This design was run with a modified .lib file in place of the original IHP SG13G2 PDK's. Gate delays, capacitances and power were changed (see the excerpt below), so these are not the results of the original IHP SG13G2. The PDK's .lef, .gds and wire RC files are unchanged.

===== src/rtl/mod_n_counter.sv =====
// Purpose : modulo-N up counter with sync reset, parallel load and a terminal-count flag.
// Latency : cnt updates one clk edge after rst/load/en are sampled; carry is combinational.
// Backpressure: none; en=0 holds the count, there is no handshake.
// Optional feature: define MODN_LOAD_CLAMP_EN to store 0 on an out-of-range load.
module mod_n_counter (
  input  logic       clk,
  input  logic       rst,
  input  logic       en,
  input  logic       load,
  input  logic [4:0] data,
  input  logic [4:0] mode,
  output logic [4:0] cnt,
  output logic       carry
);

  // Terminal value is mode-1 taken modulo 32, so mode=0 gives a mod-32 counter
  // and mode=1 keeps the count pinned at 0.
  logic [4:0] term_val;
  logic       wrap;
  logic [4:0] load_val;

  assign term_val = mode - 5'd1;

  // Unsigned >= rather than == so an out-of-range count recovers on the next enabled edge.
  assign wrap  = (cnt >= term_val);
  assign carry = en & wrap;

`ifdef MODN_LOAD_CLAMP_EN
  // Out-of-range loads are folded to 0 so the count never leaves 0..N-1.
  always_comb begin
    load_val = data;
    if ((mode != 5'd0) && (data >= mode)) begin
      load_val = 5'd0;
    end
  end
`else
  // Loads are stored as-is; an out-of-range value wraps on the next enabled edge.
  always_comb begin
    load_val = data;
  end
`endif

  // Count register: rst beats load, load beats en, otherwise hold.
  always_ff @(posedge clk) begin
    if (rst) begin
      cnt <= 5'd0;
    end else if (load) begin
      cnt <= load_val;
    end else if (en) begin
      cnt <= wrap ? 5'd0 : (cnt + 5'd1);
    end
  end

endmodule


===== config.mk =====
export PLATFORM = ihp-sg13g2
export DESIGN_NAME = mod_n_counter
export DESIGN_NICKNAME = d
export VERILOG_FILES = /design/src/rtl/mod_n_counter.sv
export SDC_FILE = /design/constraint.sdc
export NUM_CORES = 1
export LEC_CHECK = 0
export BUFFER_PORTS_ARGS = -buffer_cell sg13g2_buf_1
export CAP_MARGIN = 40
export CORE_AREA = 18 18 81 84
export DETAILED_ROUTE_END_ITERATION = 7
export DIE_AREA = 0 0 99 102
export LIB_FILES = /design/modified/sg13g2_stdcell_typ_1p20V_25C.lib
export MAX_ROUTING_LAYER = Metal4
export PLACE_DENSITY_LB_ADDON = 0.05
export SETUP_SLACK_MARGIN = 0.02
export SLEW_MARGIN = 10
export SYNTH_ARGS = -nofsm -noshare
export SYNTH_HDL_FRONTEND = slang
export SYNTH_SLANG_ARGS = --single-unit
export TNS_END_PERCENT = 20

===== constraint.sdc =====
create_clock -name clk -period 1.34 [get_ports clk]
set_input_delay 0 -clock clk [delete_from_list [all_inputs] [get_ports clk]]
set_output_delay 0 -clock clk [all_outputs]
set_load 0.01 [all_outputs]

===== ihp-sg13g2_excerpts/config.mk =====
# Some lines of ihp-sg13g2/config.mk
# A value set with ?= is a default, which the design's own settings replace.
export DONT_USE_CELLS += \
sg13g2_lgcp_1 \
sg13g2_sighold \
sg13g2_slgcp_1 \
sg13g2_dfrbp_2
export CORE_MARGIN ?= 17.5
export PLACE_DENSITY ?= 0.65
export MIN_ROUTING_LAYER    ?= Metal2
export MAX_ROUTING_LAYER    ?= Metal5

===== ihp-sg13g2_excerpts/tech.lef =====
# Some lines of ihp-sg13g2/lef/sg13g2_tech.lef
LAYER Metal2
  TYPE ROUTING ;
  DIRECTION VERTICAL ;
  PITCH 0.48 ;
  WIDTH 0.20 ;
END Metal2
LAYER Metal3
  TYPE ROUTING ;
  DIRECTION HORIZONTAL ;
  PITCH 0.42 ;
  WIDTH 0.20 ;
END Metal3
LAYER Metal4
  TYPE ROUTING ;
  DIRECTION VERTICAL ;
  PITCH 0.48 ;
  WIDTH 0.20 ;
END Metal4
LAYER Metal5
  TYPE ROUTING ;
  DIRECTION HORIZONTAL ;
  PITCH 0.42 ;
  WIDTH 0.20 ;
END Metal5
# Some lines of ihp-sg13g2/lef/sg13g2_stdcell.lef
SITE CoreSite
  CLASS CORE ;
  SIZE 0.48 BY 3.78 ;
END CoreSite

===== ihp-sg13g2_excerpts/setRC.tcl =====
# Some lines of ihp-sg13g2/setRC.tcl
# Resistance in kohm and capacitance in pF, per um of wire. Final timing uses extracted values instead.
set_layer_rc -layer Metal2 -resistance 2.53519E-03 -capacitance 1.69121E-04
set_layer_rc -layer Metal3 -resistance 1.54329E-03 -capacitance 1.82832E-04
set_layer_rc -layer Metal4 -resistance 6.31424E-04 -capacitance 1.66454E-04
set_layer_rc -layer Metal5 -resistance 6.84051E-04 -capacitance 8.57431E-05
set_wire_rc -signal -resistance 2.07259E-03 -capacitance 1.73072E-04
set_wire_rc -clock -resistance 2.48603E-03 -capacitance 1.44812E-04

===== ihp-sg13g2_excerpts/modified/cells.lib =====
/* modified .lib: these are not the original PDK's values */
/* Excerpt of the modified library that the flow read. It holds, for a selection of cell families,
   the type with the most instances after synthesis of run 1. Some cells of the worst setup path
   after layout of run 1 are included. Some of that path's arcs have their delay table, with only
   the index points near the path's slews and loads. Where several tables fit an arc's edges, the
   slowest sets its delay; tables that set no delay on this path are left out. Further tables are
   examples, with their first few index points only. Other cells, attributes and tables are omitted.
   */
/* /design/modified/sg13g2_stdcell_typ_1p20V_25C.lib (modified) */
library (sg13g2_stdcell_typ_1p20V_25C) {
  delay_model : table_lookup;
  capacitive_load_unit (1,pf);
  leakage_power_unit : "1pW";
  time_unit : "1ns";
  voltage_unit : "1V";
  nom_voltage : 1.2;
  power_lut_template (POWER_7x7ds1) {
    variable_1 : input_transition_time;
    variable_2 : total_output_net_capacitance;
  }
  lu_table_template (TIMING_DELAY_7x7ds1) {
    variable_1 : input_net_transition;
    variable_2 : total_output_net_capacitance;
  }
  power_lut_template (passive_POWER_7x1ds1) {
    variable_1 : input_transition_time;
  }
  cell (sg13g2_a21o_1) {
    area : 12.7008;
    cell_leakage_power : 155.13;
    pin (X) {
      direction : "output";
      function : "((A1*A2)+B1)";
    }
    pin (A1) {
      direction : "input";
      capacitance : 0.00282628;
    }
    pin (A2) {
      direction : "input";
      capacitance : 0.00291963;
    }
    pin (B1) {
      direction : "input";
      capacitance : 0.0027369;
    }
  }
  cell (sg13g2_a221oi_1) {
    area : 14.5152;
    pin (Y) {
      direction : "output";
      function : "!((A1*A2)+(B1*B2)+C1)";
      timing () {
        related_pin : "A2";
        timing_sense : negative_unate;
        timing_type : combinational;
        when : "(A1 * B1 * !B2 * !C1)";
        cell_rise (TIMING_DELAY_7x7ds1) {
          index_1 ("0.0186, 0.0966");
          index_2 ("0.001, 0.0234");
          values ( \
            "0.0771037, 0.206881", \
            "0.0967772, 0.227372" \
          );
        }
      }
    }
    pin (A1) {
      direction : "input";
      capacitance : 0.00308521;
    }
    pin (A2) {
      direction : "input";
      capacitance : 0.00312257;
    }
    pin (B1) {
      direction : "input";
      capacitance : 0.00304151;
    }
    pin (B2) {
      direction : "input";
      capacitance : 0.00314141;
    }
    pin (C1) {
      direction : "input";
      capacitance : 0.00297014;
    }
  }
  cell (sg13g2_and2_1) {
    area : 9.072;
    cell_leakage_power : 165.132;
    pin (X) {
      direction : "output";
      function : "(A*B)";
      timing () {
        related_pin : "A";
        timing_sense : positive_unate;
        timing_type : combinational;
        cell_rise (TIMING_DELAY_7x7ds1) {
          index_1 ("0.0186, 0.0966");
          index_2 ("0.001, 0.0234");
          values ( \
            "0.079557, 0.162098", \
            "0.118185, 0.201894" \
          );
        }
      }
    }
    pin (A) {
      direction : "input";
      capacitance : 0.00185607;
    }
    pin (B) {
      direction : "input";
      capacitance : 0.00185137;
    }
  }
  cell (sg13g2_buf_1) {
    area : 7.2576;
    cell_leakage_power : 82.7377;
    pin (X) {
      direction : "output";
      function : "A";
      timing () {
        related_pin : "A";
        timing_sense : positive_unate;
        timing_type : combinational;
        cell_rise (TIMING_DELAY_7x7ds1) {
          index_1 ("0.0186, 0.0966");
          index_2 ("0.001, 0.0234");
          values ( \
            "0.055665, 0.129153", \
            "0.0929312, 0.167135" \
          );
        }
      }
    }
    pin (A) {
      direction : "input";
      capacitance : 0.00215022;
    }
  }
  cell (sg13g2_dfrbpq_1) {
    area : 48.9888;
    cell_leakage_power : 668.776;
    pin (Q) {
      direction : "output";
      function : "IQ";
      timing () {
        related_pin : "CLK";
        timing_sense : non_unate;
        timing_type : rising_edge;
        cell_rise (TIMING_DELAY_7x7ds1) {
          index_1 ("0.0186, 0.0966");
          index_2 ("0.0234, 0.039");
          values ( \
            "0.155089, 0.18541", \
            "0.181791, 0.212194" \
          );
        }
      }
    }
    pin (CLK) {
      direction : "input";
      capacitance : 0.00279738;
      internal_power () {
        rise_power (passive_POWER_7x1ds1) {
          index_1 ("0.0186, 0.0966, 0.174");
          values ( \
            "0.00916884, 0.00884821, 0.00887013" \
          );
        }
      }
    }
    pin (D) {
      direction : "input";
      capacitance : 0.00143382;
    }
    pin (RESET_B) {
      direction : "input";
      capacitance : 0.00513753;
    }
    ff (IQ,IQN) {
      clear : "RESET_B'";
      clocked_on : "CLK";
      next_state : "D";
    }
  }
  cell (sg13g2_inv_1) {
    area : 5.4432;
    cell_leakage_power : 54.1828;
    pin (Y) {
      direction : "output";
      function : "!(A)";
      timing () {
        related_pin : "A";
        timing_sense : negative_unate;
        timing_type : combinational;
        cell_rise (TIMING_DELAY_7x7ds1) {
          index_1 ("0.0186, 0.0966");
          index_2 ("0.001, 0.0234, 0.039");
          values ( \
            "0.0255002, 0.105272, 0.15889", \
            "0.0493934, 0.15795, 0.213704" \
          );
        }
      }
    }
    pin (A) {
      direction : "input";
      capacitance : 0.00200722;
    }
  }
  cell (sg13g2_mux2_1) {
    area : 18.144;
    cell_leakage_power : 162.584;
    pin (X) {
      direction : "output";
      function : "(!S*A0)+(S*A1)";
      timing () {
        related_pin : "A0";
        timing_sense : positive_unate;
        timing_type : combinational;
        cell_rise (TIMING_DELAY_7x7ds1) {
          index_1 ("0.0186, 0.0966");
          index_2 ("0.001, 0.0234, 0.039");
          values ( \
            "0.0598771, 0.1134, 0.147043", \
            "0.0867929, 0.140568, 0.174284" \
          );
        }
      }
    }
    pin (A0) {
      direction : "input";
      capacitance : 0.00211322;
    }
    pin (A1) {
      direction : "input";
      capacitance : 0.0021923;
    }
    pin (S) {
      direction : "input";
      capacitance : 0.00383824;
    }
  }
  cell (sg13g2_nand2_1) {
    area : 7.2576;
    cell_leakage_power : 57.6844;
    pin (Y) {
      direction : "output";
      function : "!(A*B)";
      timing () {
        related_pin : "A";
        timing_sense : negative_unate;
        timing_type : combinational;
        cell_rise (TIMING_DELAY_7x7ds1) {
          index_1 ("0.0186, 0.0966");
          index_2 ("0.001, 0.0234");
          values ( \
            "0.0247626, 0.0946777", \
            "0.0476391, 0.141169" \
          );
        }
      }
    }
    pin (A) {
      direction : "input";
      capacitance : 0.00251076;
    }
    pin (B) {
      direction : "input";
      capacitance : 0.00259096;
    }
  }
  cell (sg13g2_nor2_1) {
    area : 7.2576;
    cell_leakage_power : 69.6557;
    pin (Y) {
      direction : "output";
      function : "!(A+B)";
      timing () {
        related_pin : "B";
        timing_sense : negative_unate;
        timing_type : combinational;
        cell_rise (TIMING_DELAY_7x7ds1) {
          index_1 ("0.0186, 0.0966, 0.174");
          index_2 ("0.001, 0.0234");
          values ( \
            "0.0297727, 0.141023", \
            "0.0489874, 0.170678", \
            "0.0593663, 0.198617" \
          );
        }
      }
      internal_power () {
        related_pin : "B";
        rise_power (POWER_7x7ds1) {
          index_1 ("0.0186, 0.0966");
          index_2 ("0.001, 0.0234");
          values ( \
            "0.00156733, 0.00186049", \
            "0.0015088, 0.00168276" \
          );
        }
      }
    }
    pin (A) {
      direction : "input";
      capacitance : 0.00316231;
    }
    pin (B) {
      direction : "input";
      capacitance : 0.00303582;
    }
  }
  cell (sg13g2_o21ai_1) {
    area : 9.072;
    cell_leakage_power : 167.165;
    pin (Y) {
      direction : "output";
      function : "!((A1+A2)*B1)";
      timing () {
        related_pin : "A1";
        timing_sense : negative_unate;
        timing_type : combinational;
        cell_fall (TIMING_DELAY_7x7ds1) {
          index_1 ("0.0966, 0.174, 0.3294");
          index_2 ("0.001, 0.0234, 0.039");
          values ( \
            "0.065891, 0.158899, 0.217562", \
            "0.0808974, 0.185668, 0.246648", \
            "0.100323, 0.229094, 0.296956" \
          );
        }
      }
    }
    pin (A1) {
      direction : "input";
      capacitance : 0.00232637;
    }
    pin (A2) {
      direction : "input";
      capacitance : 0.00230501;
    }
    pin (B1) {
      direction : "input";
      capacitance : 0.00221464;
    }
  }
  cell (sg13g2_or4_1) {
    area : 14.5152;
    cell_leakage_power : 142.725;
    pin (X) {
      direction : "output";
      function : "(A+B+C+D)";
      timing () {
        related_pin : "A";
        timing_sense : positive_unate;
        timing_type : combinational;
        cell_rise (TIMING_DELAY_7x7ds1) {
          index_1 ("0.0186, 0.0966, 0.174");
          index_2 ("0.001, 0.0234, 0.039");
          values ( \
            "0.047285, 0.0960337, 0.126963", \
            "0.077441, 0.126083, 0.157023", \
            "0.0982793, 0.147785, 0.178613" \
          );
        }
      }
    }
    pin (A) {
      direction : "input";
      capacitance : 0.00271724;
    }
    pin (B) {
      direction : "input";
      capacitance : 0.00262201;
    }
    pin (C) {
      direction : "input";
      capacitance : 0.00258761;
    }
    pin (D) {
      direction : "input";
      capacitance : 0.0025014;
    }
  }
  cell (sg13g2_tiehi) {
    area : 7.2576;
    cell_leakage_power : 37.1623;
    pin (L_HI) {
      direction : "output";
      function : "1";
    }
  }
  cell (sg13g2_xnor2_1) {
    area : 14.5152;
    cell_leakage_power : 126.599;
    pin (Y) {
      direction : "output";
      function : "!(A^B)";
      timing () {
        related_pin : "A";
        timing_sense : non_unate;
        timing_type : combinational;
        cell_rise (TIMING_DELAY_7x7ds1) {
          index_1 ("0.0186, 0.0966, 0.174");
          index_2 ("0.001, 0.0234, 0.039");
          values ( \
            "0.0478686, 0.164045, 0.243185", \
            "0.0721053, 0.192353, 0.271814", \
            "0.0871615, 0.216803, 0.29695" \
          );
        }
      }
      internal_power () {
        related_pin : "B";
        rise_power (POWER_7x7ds1) {
          index_1 ("0.0186, 0.0966");
          index_2 ("0.001, 0.0234, 0.039");
          values ( \
            "0.00739783, 0.00736709, 0.00719925", \
            "0.00708425, 0.00723086, 0.00719523" \
          );
        }
      }
    }
    pin (A) {
      direction : "input";
      capacitance : 0.00387904;
    }
    pin (B) {
      direction : "input";
      capacitance : 0.00351093;
    }
  }
}

The following results are with the modified .lib, not the original.
Cells and area after synthesis of run 1, for the excerpt's cell types
{"cell_type": "nor2_1", "count": 9, "area_um2": 65.3}
{"cell_type": "xnor2_1", "count": 6, "area_um2": 87.1}
{"cell_type": "dfrbpq_1", "count": 5, "area_um2": 244.9}
{"cell_type": "a21o_1", "count": 5, "area_um2": 63.5}
{"cell_type": "o21ai_1", "count": 5, "area_um2": 45.4}
{"cell_type": "inv_1", "count": 4, "area_um2": 21.8}
{"cell_type": "or4_1", "count": 3, "area_um2": 43.5}
{"cell_type": "mux2_1", "count": 2, "area_um2": 36.3}
{"cell_type": "a221oi_1", "count": 2, "area_um2": 29.0}
{"cell_type": "and2_1", "count": 2, "area_um2": 18.1}
{"cell_type": "buf_1", "count": 2, "area_um2": 14.5}
{"cell_type": "nand2_1", "count": 2, "area_um2": 14.5}
{"cell_type": "tiehi", "count": 1, "area_um2": 7.3}
{"cell_type": "other types (11)", "count": 22, "area_um2": 214.1}
{"cell_type": "all cells", "count": 70, "area_um2": 905.3}

Cell delays on the worst setup path of the routed design of run 1
Extracted parasitics: loads include the wires, and delays are computed at the effective capacitance, not at the whole load.
{"block": "layout_launch", "path_type": "register to output", "launch_clk_at_ns": 0.1550}
{"cell_type": "dfrbpq_1", "arc": "CLK->Q", "edges": "rise->rise", "input_wire_delay_ns": 0.0000, "input_slew_ns": 0.0416, "load_pF": 0.0340, "arc_delay_ns": 0.1833}
{"cell_type": "o21ai_1", "arc": "A1->Y", "edges": "rise->fall", "input_wire_delay_ns": 0.0004, "input_slew_ns": 0.1001, "load_pF": 0.0053, "arc_delay_ns": 0.0846}
{"cell_type": "a221oi_1", "arc": "A2->Y", "edges": "fall->rise", "input_wire_delay_ns": 0.0000, "input_slew_ns": 0.0516, "load_pF": 0.0116, "arc_delay_ns": 0.1469}
{"cell_type": "o21ai_1", "arc": "A1->Y", "edges": "rise->fall", "input_wire_delay_ns": 0.0002, "input_slew_ns": 0.1339, "load_pF": 0.0086, "arc_delay_ns": 0.1065}
{"cell_type": "nor2_1", "arc": "B->Y", "edges": "fall->rise", "input_wire_delay_ns": 0.0001, "input_slew_ns": 0.0699, "load_pF": 0.0025, "arc_delay_ns": 0.0505}
{"cell_type": "buf_1", "arc": "A->X", "edges": "rise->rise", "input_wire_delay_ns": 0.0000, "input_slew_ns": 0.0413, "load_pF": 0.0122, "arc_delay_ns": 0.1032}
{"block": "layout_path_end", "arrival_time_ns": 0.8307, "t_required_ns": 1.3400, "setup_slack_ns": 0.5093}

The following results are with the modified .lib, not the original.
==> results of run 1 <==
synthesized netlist by cell type (2+ instances only):
cell	instances
sg13g2_xnor2_1	6
sg13g2_or4_1	3
sg13g2_buf_1	2
sg13g2_or2_1	2
sg13g2_nand2_1	2
sg13g2_nor4_1	2
sg13g2_a21oi_1	4
sg13g2_and2_1	2
sg13g2_o21ai_1	5
sg13g2_nor2b_1	5
sg13g2_a21o_1	5
sg13g2_dfrbpq_1	5
sg13g2_nor3_1	3
sg13g2_a221oi_1	2
sg13g2_mux2_1	2
sg13g2_nor2_1	9
sg13g2_inv_1	4
critical path, cell delays in order, from the launching register on:
cell and delay (ns):
sg13g2_dfrbpq_1 0.18, sg13g2_o21ai_1 0.08, sg13g2_a221oi_1 0.15, sg13g2_o21ai_1 0.11
sg13g2_nor2_1 0.05, sg13g2_buf_1 0.10
final timing paths:
kind / start / end / slack (ns) / cells after the start
worst max-delay path: cnt[1] / carry / 0.51 / 5
worst min-delay path: data[3] / cnt[3] / 0.04 / 4
worst max register to register: cnt[3] / cnt[4] / 0.51 / 5
worst min register to register: cnt[0] / cnt[0] / 0.35 / 2
report_power, final:
| part | internal (W) | switching [W] | total [W] |
|---|---|---|---|
| Clock | 0.0000499 | 0.0000366 | 0.0000866 |
| Combinational | 0.0000350 | 0.0000446 | 0.0000796 |
| Sequential | 0.000178 | 0.0000108 | 0.000189 |
routing by layer:
layer,vias up,wire length (um)
Metal2,248,1220
Metal5,-,0
Metal1,294,-
Metal4,0,3
Metal3,2,981
placed cells by master (no fill, tap or decap):
cell             count
sg13g2_or4_1         3
sg13g2_nor3_1        3
sg13g2_a22oi_1       1
sg13g2_o21ai_1       5
sg13g2_buf_1        21
sg13g2_dfrbpq_1      5
sg13g2_a21o_1        5
sg13g2_nor2b_1       5
sg13g2_a21oi_1       4
sg13g2_xnor2_1       6
sg13g2_inv_1         4
sg13g2_xor2_1        1
sg13g2_nor4_1        2
sg13g2_inv_2         1
sg13g2_or3_1         1
sg13g2_a221oi_1      2
sg13g2_nor2_1        9
sg13g2_tiehi         5
sg13g2_or2_2         1
sg13g2_buf_2         4
sg13g2_or2_1         2
sg13g2_mux2_1        2
sg13g2_nand3_1       1
sg13g2_nand2_1       2
sg13g2_and2_1        2
area by class of cell:
class                      count  area [um^2]  area share
tie                            5         36.3      0.0327
timing repair buffer          21          152       0.137
sequential                     5          245       0.221
multi-input combinational     57          610       0.550
inverter                       5         29.0      0.0262
clock buffer                   4         36.3      0.0327
cell families (layout without fill, tap and decap cells):
logic type / count (synthesis) / in the layout
mux: 2 / 2
xor+xnor: 7 / 7
flops: 5 / 5
simple gates: 31 / 31
other cells: 1 / 5
compound gates: 17 / 17
buf+inv: 7 / 30
stage by stage:
stage	cell area [um^2]	std cells	utilization	power (W)	setup slack, ns
4_1_cts	1110	97	0.276	0.000359	0.485
6_report	1110	97	0.276	0.000355	0.509
3_3_place_gp	1070	93	0.267	0.000273	0.403
5_1_grt	1110	97	0.276	0.000378	0.383
2_1_floorplan	934	74	-	0.000237	0.635
3_5_place_dp	1070	93	0.267	0.000272	0.373
==> implementation parameters, run 1 <==
Parameter                              Value

Run status
  Outcome ... finished clean

Drt
  Via count of the routed design ... ~540
  Total wirelength of the detailed-routed design ... approximately 2200 um
  # DRC ... 0
  Number of vias per cell after detailed routing ... 5.61
  Routed wire length per instance ... 22.7 um
  Number of DRC violations after detailed-routing iteration 0 ... 33
  Router iterations before antenna repair ... 3
  Count of nets left with antenna violations after detail routing ... 0

Global routing
  Metal2 Track Usage GR ... 0.0804
  Total global routing overflow ... 0
  Global route hottest layer ... Metal2
  Largest net degree at the start of global routing ... 9
  Antenna violations before repair ... 0
  Vias in the first global route ... approximately 580
  First-pass GRT wire length ... 3490 um
  Overall global routing resource usage ... 0.0439
  Global routing usage on Metal4 ... 0
  Global Route Metal3 Usage ... 0.0498

STA
  Final slew viol count ... 0
  Finish-stage setup viols ... 0
  Sum of negative setup slack ... 0 ns
  Fin crit share ... 0.620
  Final-layout worst hold slack ... 0.0394 ns
  Number of endpoints with negative hold slack in the final report ... 0
  Final clock skew ... 0.000264 ns
  Slew HR ... 0.912
  Unrepaired setup endpoints after global routing ... no
  Pins over their fanout limit ... 0
  Worst Tran Pin Value ... between 0.2 and 0.25 ns
  Minimum clock period ... ~0.83 ns
  Achievable frequency ... 1.20 GHz

Setup path
  Setup crit end kind ... primary output
  Startpoint Class ... register
  Data required time of the critical path ... 1.34 ns
  CP Data Arrival Time ... 0.83 ns
  Largest fanout on the critical path ... 7
  Start-to-end type of the worst setup path ... register to primary output

Yosys
  Syn avg cell area ... 12.9 um^2
  Ys flop type ... sg13g2_dfrbpq_1
  Share of synthesized cell area in and, or, nand and nor gates ... 0.317
  Compound-Gate Fraction of Synth Area ... 0.204
  Post-synthesis xor/xnor area fraction ... 0.112
  Unique cell type count in the Yosys netlist ... 24
  Post-Syn Instances ... 70
  Dominant combinational cell family by area after synthesis ... simple AND/OR/NAND/NOR gates
  Share of the synthesized area in the top cell type ... 0.271
  Post-synthesis cell type with the largest combined area ... sg13g2_dfrbpq_1
  Total number of yosys warnings ... 1
  Number of synthesized register bits ... 5
  Cell types with the largest area share after synthesis ... sg13g2_dfrbpq_1 27%, sg13g2_xnor2_1 9.6%, sg13g2_nor2_1 7.2%
  Post-synthesis instance area ... slightly above 900 um^2
  Register area share after synthesis ... 0.271
  Share of synthesized area spent on multiplexers ... 0.0401

Clock network
  Worst skew pair latency ... 0.16 ns
  Count of clock tree sinks ... 5
  Number of gates resized after CTS ... 0
  Clock H-tree levels ... 1
  Cell at the root of the clock tree ... sg13g2_buf_2
  Post-CTS Setup Inserts ... 0
  Clock transition at the registers of the reported paths ... 0.04 ns
  Hold-fix buffers at CTS ... 0
  CTS buffer count ... 3
  Clock tree from TritonCTS ... built
  CTS max path bufs ... 2

Worst hold path
  Worst min path class ... input port to register

Floorplan
  # rows ... 17
  Die width ... 99 um
  Full die area ... 10100 um^2
  Number of tapcells ... 0
  I/O pin total ... 20
  Starting Density ... 0.226
  Core region area ... 4010 um^2
  Die height ... 102 um

Placement
  Post-DP HPWL ... 1800 um
  Number of buffer cells added on primary ports ... 19
  Final RePlAce weighted congestion ... between 0.5 and 0.6

Final layout
  Max reg flops ... 5
  Layout overhead on the synthesized area ... 22.4%
  Nets@finish ... 112
  Largest register by flop count ... cnt
  N_diodes ... 0
  Leading registers by flop count ... cnt (5)
  Count of fill cells added during filler insertion ... 302
  Share of post-route cells with drive strength above 1 ... 0.0619

Power
  Leakage component of the power ... 119 nW
  Peak supply drop ... 1.48 mV
  Pwr Density ... 321 nW/um^2

Flow run
  Max cap viols ... 0
Power figures use the tool's default switching activity.
==> run 2: changes to the inputs <==
==> constraint.sdc (replaced) <==
create_clock -name clk -period 0.8 [get_ports clk]
set_input_delay 0 -clock clk [delete_from_list [all_inputs] [get_ports clk]]
set_output_delay 0 -clock clk [all_outputs]
set_load 0.01 [all_outputs]
The following results are with the modified .lib, not the original.
==> implementation parameters, run 2 (synthesis results as in run 1) <==
Parameter                              Value

Global routing
  Global routing usage on Metal4 ... 0
  Total global routing overflow ... 0
  Global route hottest layer ... Metal2
  Overall global routing resource usage ... 0.0465
  Antenna violations before repair ... 0
  Largest net degree at the start of global routing ... 9
  Vias in the first global route ... approximately 630
  First-pass GRT wire length ... 3790 um
  Metal2 Track Usage GR ... 0.0889
  Global Route Metal3 Usage ... 0.0498

Setup path
  Data required time of the critical path ... 0.80 ns
  Cells on worst reg2reg path ... 6
  Critical R2R Launch ... cnt[4]
  Maximum single-stage delay on the critical path ... 0.14 ns
  Register-to-register path setup slack ... 0.008 ns
  Capture point of the worst reg-to-reg path ... cnt[1]
  Largest fanout on the critical path ... 4
  Slowest cell on the critical path ... sg13g2_dfrbpq_2
  Start-to-end type of the worst setup path ... register to primary output
  Startpoint Class ... register
  Setup crit end kind ... primary output
  Worst path bufs/invs ... 1
  Worst path cell trace ... and2_1, mux2_1, or2_2, o21ai_1, nor2_1, buf_2
  Family of cells with the greatest summed delay on the critical path ... simple AND/OR/NAND/NOR gates
  CP Data Arrival Time ... 0.79 ns

Final layout
  Max reg flops ... 5
  Layout overhead on the synthesized area ... 37.9%
  Largest register by flop count ... cnt
  Fin cells ... between 100 and 150
  Non-Filler Cell Area, Final ... between 1000 and 1500 um^2
  Share of post-route cells with drive strength above 1 ... 0.132
  N_diodes ... 0
  Most frequent standard cell in the layout excluding fill and tap cells ... sg13g2_buf_1
  Final core utilization ... 0.311
  Commonest non-fill, non-tap cells in the layout ... 35 x sg13g2_buf_1, 9 x sg13g2_nor2_1, 7 x sg13g2_buf_2
  Leading registers by flop count ... cnt (5)
  Nets@finish ... 129

Clock network
  CTS buffer count ... 3
  Clock H-tree levels ... 1
  Count of clock tree sinks ... 5
  Cell at the root of the clock tree ... sg13g2_buf_2
  Worst skew pair latency ... 0.16 ns
  Clock transition at the registers of the reported paths ... 0.04 ns
  CTS max path bufs ... 2
  Clock tree from TritonCTS ... built
  Hold-fix buffers at CTS ... 0

Power
  Leakage component of the power ... 114 nW
  Clock power frac ... 0.238
  Reg power frac ... 0.507
  Switching power total ... 0.000163 W
  Combinational fraction of design power ... 0.255
  Pwr Density ... 500 nW/um^2
  Peak supply drop ... 4.50 mV
  Internal power ... 0.000461 W
  Switching portion of total power ... 0.261

Worst hold path
  Hold Startpoint ... data[3]
  Worst Hold End ... cnt[3]
  Worst min path class ... input port to register
  Cells on Worst Hold Path ... 4

Placement
  Final RePlAce weighted congestion ... 0.559
  Number of buffer cells added on primary ports ... 19
  Post-DP HPWL ... between 1500 and 2000 um
  Standard cell area after detailed placement ... about 1200 um^2
  Placed Cells incl. Taps ... 107

Floorplan
  Die width ... 99 um
  I/O pin total ... 20
  Full die area ... 10100 um^2
  Number of tapcells ... 0
  Die height ... ~100 um
  Starting Density ... 0.226
  Core region area ... 4010 um^2
  # rows ... 17

STA
  Final slew viol count ... 0
  Number of endpoints with negative hold slack in the final report ... 0
  Pins over their fanout limit ... 0
  Minimum clock period ... just under 0.8 ns
  Unrepaired setup endpoints after global routing ... yes
  Slew HR ... 0.932
  Fin crit share ... 0.990
  Finish-stage setup viols ... 0
  Final clock skew ... 0.00358 ns
  Worst Tran Pin Value ... 0.170 ns
  Sum of negative setup slack ... 0 ns
  Achievable frequency ... 1.26 GHz
  Final-layout worst hold slack ... 0.0352 ns

Run status
  Outcome ... finished clean

Drt
  Number of vias per cell after detailed routing ... between 5 and 6
  # DRC ... 0
  Router iterations before antenna repair ... 2
  Via count of the routed design ... 598
  Count of nets left with antenna violations after detail routing ... 0
  Routed wire length per instance ... 20.1 um
  Number of DRC violations after detailed-routing iteration 0 ... 16
  Total wirelength of the detailed-routed design ... 2290 um

Flow run
  Max cap viols ... 0
[run 2: cell types whose count changed in the layout (fill, tap and decap cells not counted), sizes merged]
cell,previous run,this run
buf,25,42
[run 2: power by group through the flow]
| stage | sequential [W] | combinational (W) | clock, W |
|---|---|---|---|
| floorplan | 0.000318 | 0.0000801 | 0 |
| global placement | 0.000316 | 0.000153 | 0 |
| detailed placement | 0.000316 | 0.000151 | 0 |
| CTS | 0.000313 | 0.000159 | 0.000154 |
| global route | 0.000319 | 0.000182 | 0.000171 |
| finish | 0.000317 | 0.000159 | 0.000149 |
[run 2: how the worst max path moves through the flow]
stage / startpoint / end / slack [ns] / cells after the start
floorplan: cnt[3] / cnt[1] / 0.1 / 5
global placement: mode[2] / cnt[4] / -0.09 / 6
detailed placement: mode[2] / cnt[1] / -0.11 / 6
CTS: cnt[3] / carry / -0.01 / 6
global route: cnt[3] / carry / -0.07 / 6
finish: cnt[3] / carry / 0.008 / 6
[run 2: through the flow]
step / total power, W / setup WS [ns]
floorplan: 0.000398 / 0.0953
global placement: 0.000469 / -0.0922
detailed placement: 0.000468 / -0.113
CTS: 0.000627 / -0.0122
global route: 0.000672 / -0.0720
finish: 0.000625 / 0.00839
[run 2: what timing repair did]
item                                    in CTS  in global routing
pin swaps                                    7                  8
setup buffers                                2                  1
gates resized for setup                      2                  6
endpoints found under the setup margin       5                  6
[run 2: area by class of cell]
class                   count  area [um^2]
clock buffers               4         36.3
repair buffers             38          281
multi-input cells          57          610
inverters                   5         30.8
fillers                   303         2760
tie cells                   5         36.3
flip-flops and latches      5          254
[run 2: routing by layer]
metal | wire length, um | vias up
Metal5 | 0 | -
Metal4 | 21 | 0
Metal3 | 990 | 6
Metal2 | 1280 | 263
Metal1 | - | 329
[run 2: worst min-delay path: stages]
cell and delay [ns]:
sg13g2_buf_1 0.06, sg13g2_a21oi_1 0.04, sg13g2_nor2_1 0.02, sg13g2_a21o_1 0.04
==> run 3: changes to the inputs <==
--- a/config.mk
+++ b/config.mk
@@ -8,6 +8,7 @@
 export BUFFER_PORTS_ARGS = -buffer_cell sg13g2_buf_1
 export CAP_MARGIN = 40
 export CORE_AREA = 18 18 81 84
+export CTS_BUF_LIST = sg13g2_buf_8 sg13g2_buf_16
 export DETAILED_ROUTE_END_ITERATION = 7
 export DIE_AREA = 0 0 99 102
 export LIB_FILES = /design/modified/sg13g2_stdcell_typ_1p20V_25C.lib
The following results are with the modified .lib, not the original.
==> implementation parameters, run 3 (synthesis results as in run 1) <==
Parameter                              Value

Floorplan
  Die height ... slightly above 100 um
  Full die area ... ~10000 um^2
  # rows ... 17
  I/O pin total ... 20
  Starting Density ... 0.226
  Die width ... a little under 100 um
  Number of tapcells ... 0
  Core region area ... 4010 um^2

STA
  Pins over their fanout limit ... 0
  Worst Tran Pin Value ... roughly 0.17 ns
  Final clock skew ... approximately 0.00054 ns
  Number of endpoints with negative hold slack in the final report ... 0
  Finish-stage setup viols ... 0
  Sum of negative setup slack ... 0 ns
  Slew HR ... 0.930
  Fin crit share ... 0.960
  Minimum clock period ... between 0.7 and 0.8 ns
  Unrepaired setup endpoints after global routing ... yes
  Final slew viol count ... 0
  Final-layout worst hold slack ... 0.0655 ns
  Achievable frequency ... 1.30 GHz

Final layout
  Leading registers by flop count ... cnt (5)
  Area of all sequential standard cells ... 254 um^2
  Layout overhead on the synthesized area ... 46.9%
  Non-Filler Cell Area, Final ... 1330 um^2
  Combined area of the multi-input logic cells ... 621 um^2
  Commonest non-fill, non-tap cells in the layout ... 31 x sg13g2_buf_1, 9 x sg13g2_nor2_1, 7 x sg13g2_buf_2
  Final core utilization ... 0.332
  Max reg flops ... 5
  Count of fill cells added during filler insertion ... ~300
  Share of post-route cells with drive strength above 1 ... 0.174
  Most frequent standard cell in the layout excluding fill and tap cells ... sg13g2_buf_1
  Largest register by flop count ... cnt
  Nets@finish ... 130
  N_diodes ... 0

Drt
  Number of DRC violations after detailed-routing iteration 0 ... 32
  Total wirelength of the detailed-routed design ... 2300 um
  Routed length on Metal4 ... between 10 and 15 um
  Router iterations before antenna repair ... 3
  Count of nets left with antenna violations after detail routing ... 0
  Metal2 wire length ... 1330 um
  Via count of the routed design ... 609
  # DRC ... 0
  Number of vias per cell after detailed routing ... 5.30
  Routed wire length per instance ... 20.0 um
  Metal3 routed WL ... 951 um
  Highest metal layer with signal wires ... Metal4

Global routing
  First-pass GRT wire length ... around 3800 um
  Overall global routing resource usage ... 0.0472
  Vias in the first global route ... between 600 and 700
  Largest net degree at the start of global routing ... 9
  Antenna violations before repair ... 0
  Total global routing overflow ... 0

Setup path
  Family of cells with the greatest summed delay on the critical path ... simple AND/OR/NAND/NOR gates
  Data required time of the critical path ... ~0.86 ns
  Maximum single-stage delay on the critical path ... 0.13 ns
  Setup crit end kind ... register
  CP Data Arrival Time ... 0.82 ns
  Capture point of the worst reg-to-reg path ... cnt[4]
  Cells on worst reg2reg path ... 6
  Register-to-register path setup slack ... 0.03 ns
  Critical R2R Launch ... cnt[4]
  Largest fanout on the critical path ... 4
  Slowest cell on the critical path ... sg13g2_dfrbpq_2
  Startpoint Class ... register
  Worst path cell trace ... and2_1, mux2_1, or4_1, o21ai_1, buf_2, a21o_1
  Start-to-end type of the worst setup path ... register to register
  CP endpoint ... cnt[4]
  Start point of the critical path ... cnt[4]
  Worst path bufs/invs ... 1
  Worst path depth ... 6

Clock network
  Cell at the root of the clock tree ... sg13g2_buf_8
  Clock tree from TritonCTS ... built
  Count of clock tree sinks ... 5
  Worst skew pair latency ... 0.13 ns
  CTS buffer count ... 3
  Clock H-tree levels ... 1
  Clock transition at the registers of the reported paths ... 0.02 ns
  CTS max path bufs ... 2

Placement
  Post-DP HPWL ... 1890 um
  Standard cell area after detailed placement ... 1170 um^2
  Final RePlAce weighted congestion ... 0.559
  Number of buffer cells added on primary ports ... 19

Flow run
  Max cap viols ... 0

Power
  Post-layout total power ... 0.000809 W
  Leakage component of the power ... 112 nW
  Peak supply drop ... 8.57 mV
  Pwr Density ... 608 nW/um^2

Run status
  Outcome ... finished clean

Worst hold path
  Worst min path class ... input port to register
## run 3: changes by cell type in the layout (fill, tap and decap cells not counted)
| cell | change |
|---|---|
| sg13g2_buf_8 | +4 |
| sg13g2_nor4_2 | +1 |
| sg13g2_buf_1 | -4 |
| sg13g2_inv_1 | +1 |
| sg13g2_nor4_1 | -1 |
## run 3: routing by layer
layer | vias up | track usage
Metal4 | 0 | 0
Metal2 | 272 | 0.0912
Metal3 | 4 | 0.0498
Metal1 | 333 | -
Metal5 | - | -
## run 3: what timing repair did
action                                  4_1_cts  5_1_grt
gates resized for setup                       1       14
cloned                                        0        0
endpoints found under the setup margin        5        6
setup buffers                                 4        0
endpoints found under the hold margin         0        0
hold buffers                                  0        0
pin swaps                                     4        4
## run 3: worst reg2reg max path, delay by kind of cell, from the launching register on
family	cells	stage delay, ns
mux	1	0.09
flops	1	0.13
buf+inv	1	0.13
compound gates	2	0.14
simple gates	2	0.21
## run 3: how the worst min path moves through the flow
| stage | from | end | slack (ns) | cells after the start |
|---|---|---|---|---|
| 2_1_floorplan | en | carry | 0.09 | 2 |
| 3_3_place_gp | data[2] | cnt[2] | 0.20 | 4 |
| 3_5_place_dp | data[3] | cnt[3] | 0.20 | 4 |
| 4_1_cts | data[3] | cnt[3] | 0.06 | 4 |
| 5_1_grt | data[3] | cnt[3] | 0.07 | 4 |
| 6_report | data[2] | cnt[2] | 0.07 | 4 |
## run 3: layout make-up
| class | instances | share of cell area |
|---|---|---|
| timing repair buffer | 39 | 0.235 |
| clock inverter | 1 | 0.00409 |
| multi-input combinational | 57 | 0.467 |
| tie | 5 | 0.0273 |
| sequential | 5 | 0.191 |
| clock buffer | 3 | 0.0532 |
| inverter | 5 | 0.0232 |
## run 3: through the flow
stage               setup slack (ns)  std cells
global placement             -0.0922        107
finish                        0.0320        115
floorplan                     0.0953         74
CTS                           0.0193        115
detailed placement            -0.113        107
global route                 -0.0272        115
## run 3: power breakdown
part	switching, W	internal (W)
clock network	0.0000840	0.000240
logic	0.0000872	0.0000799
registers	0.0000131	0.000305
total	0.000184	0.000625
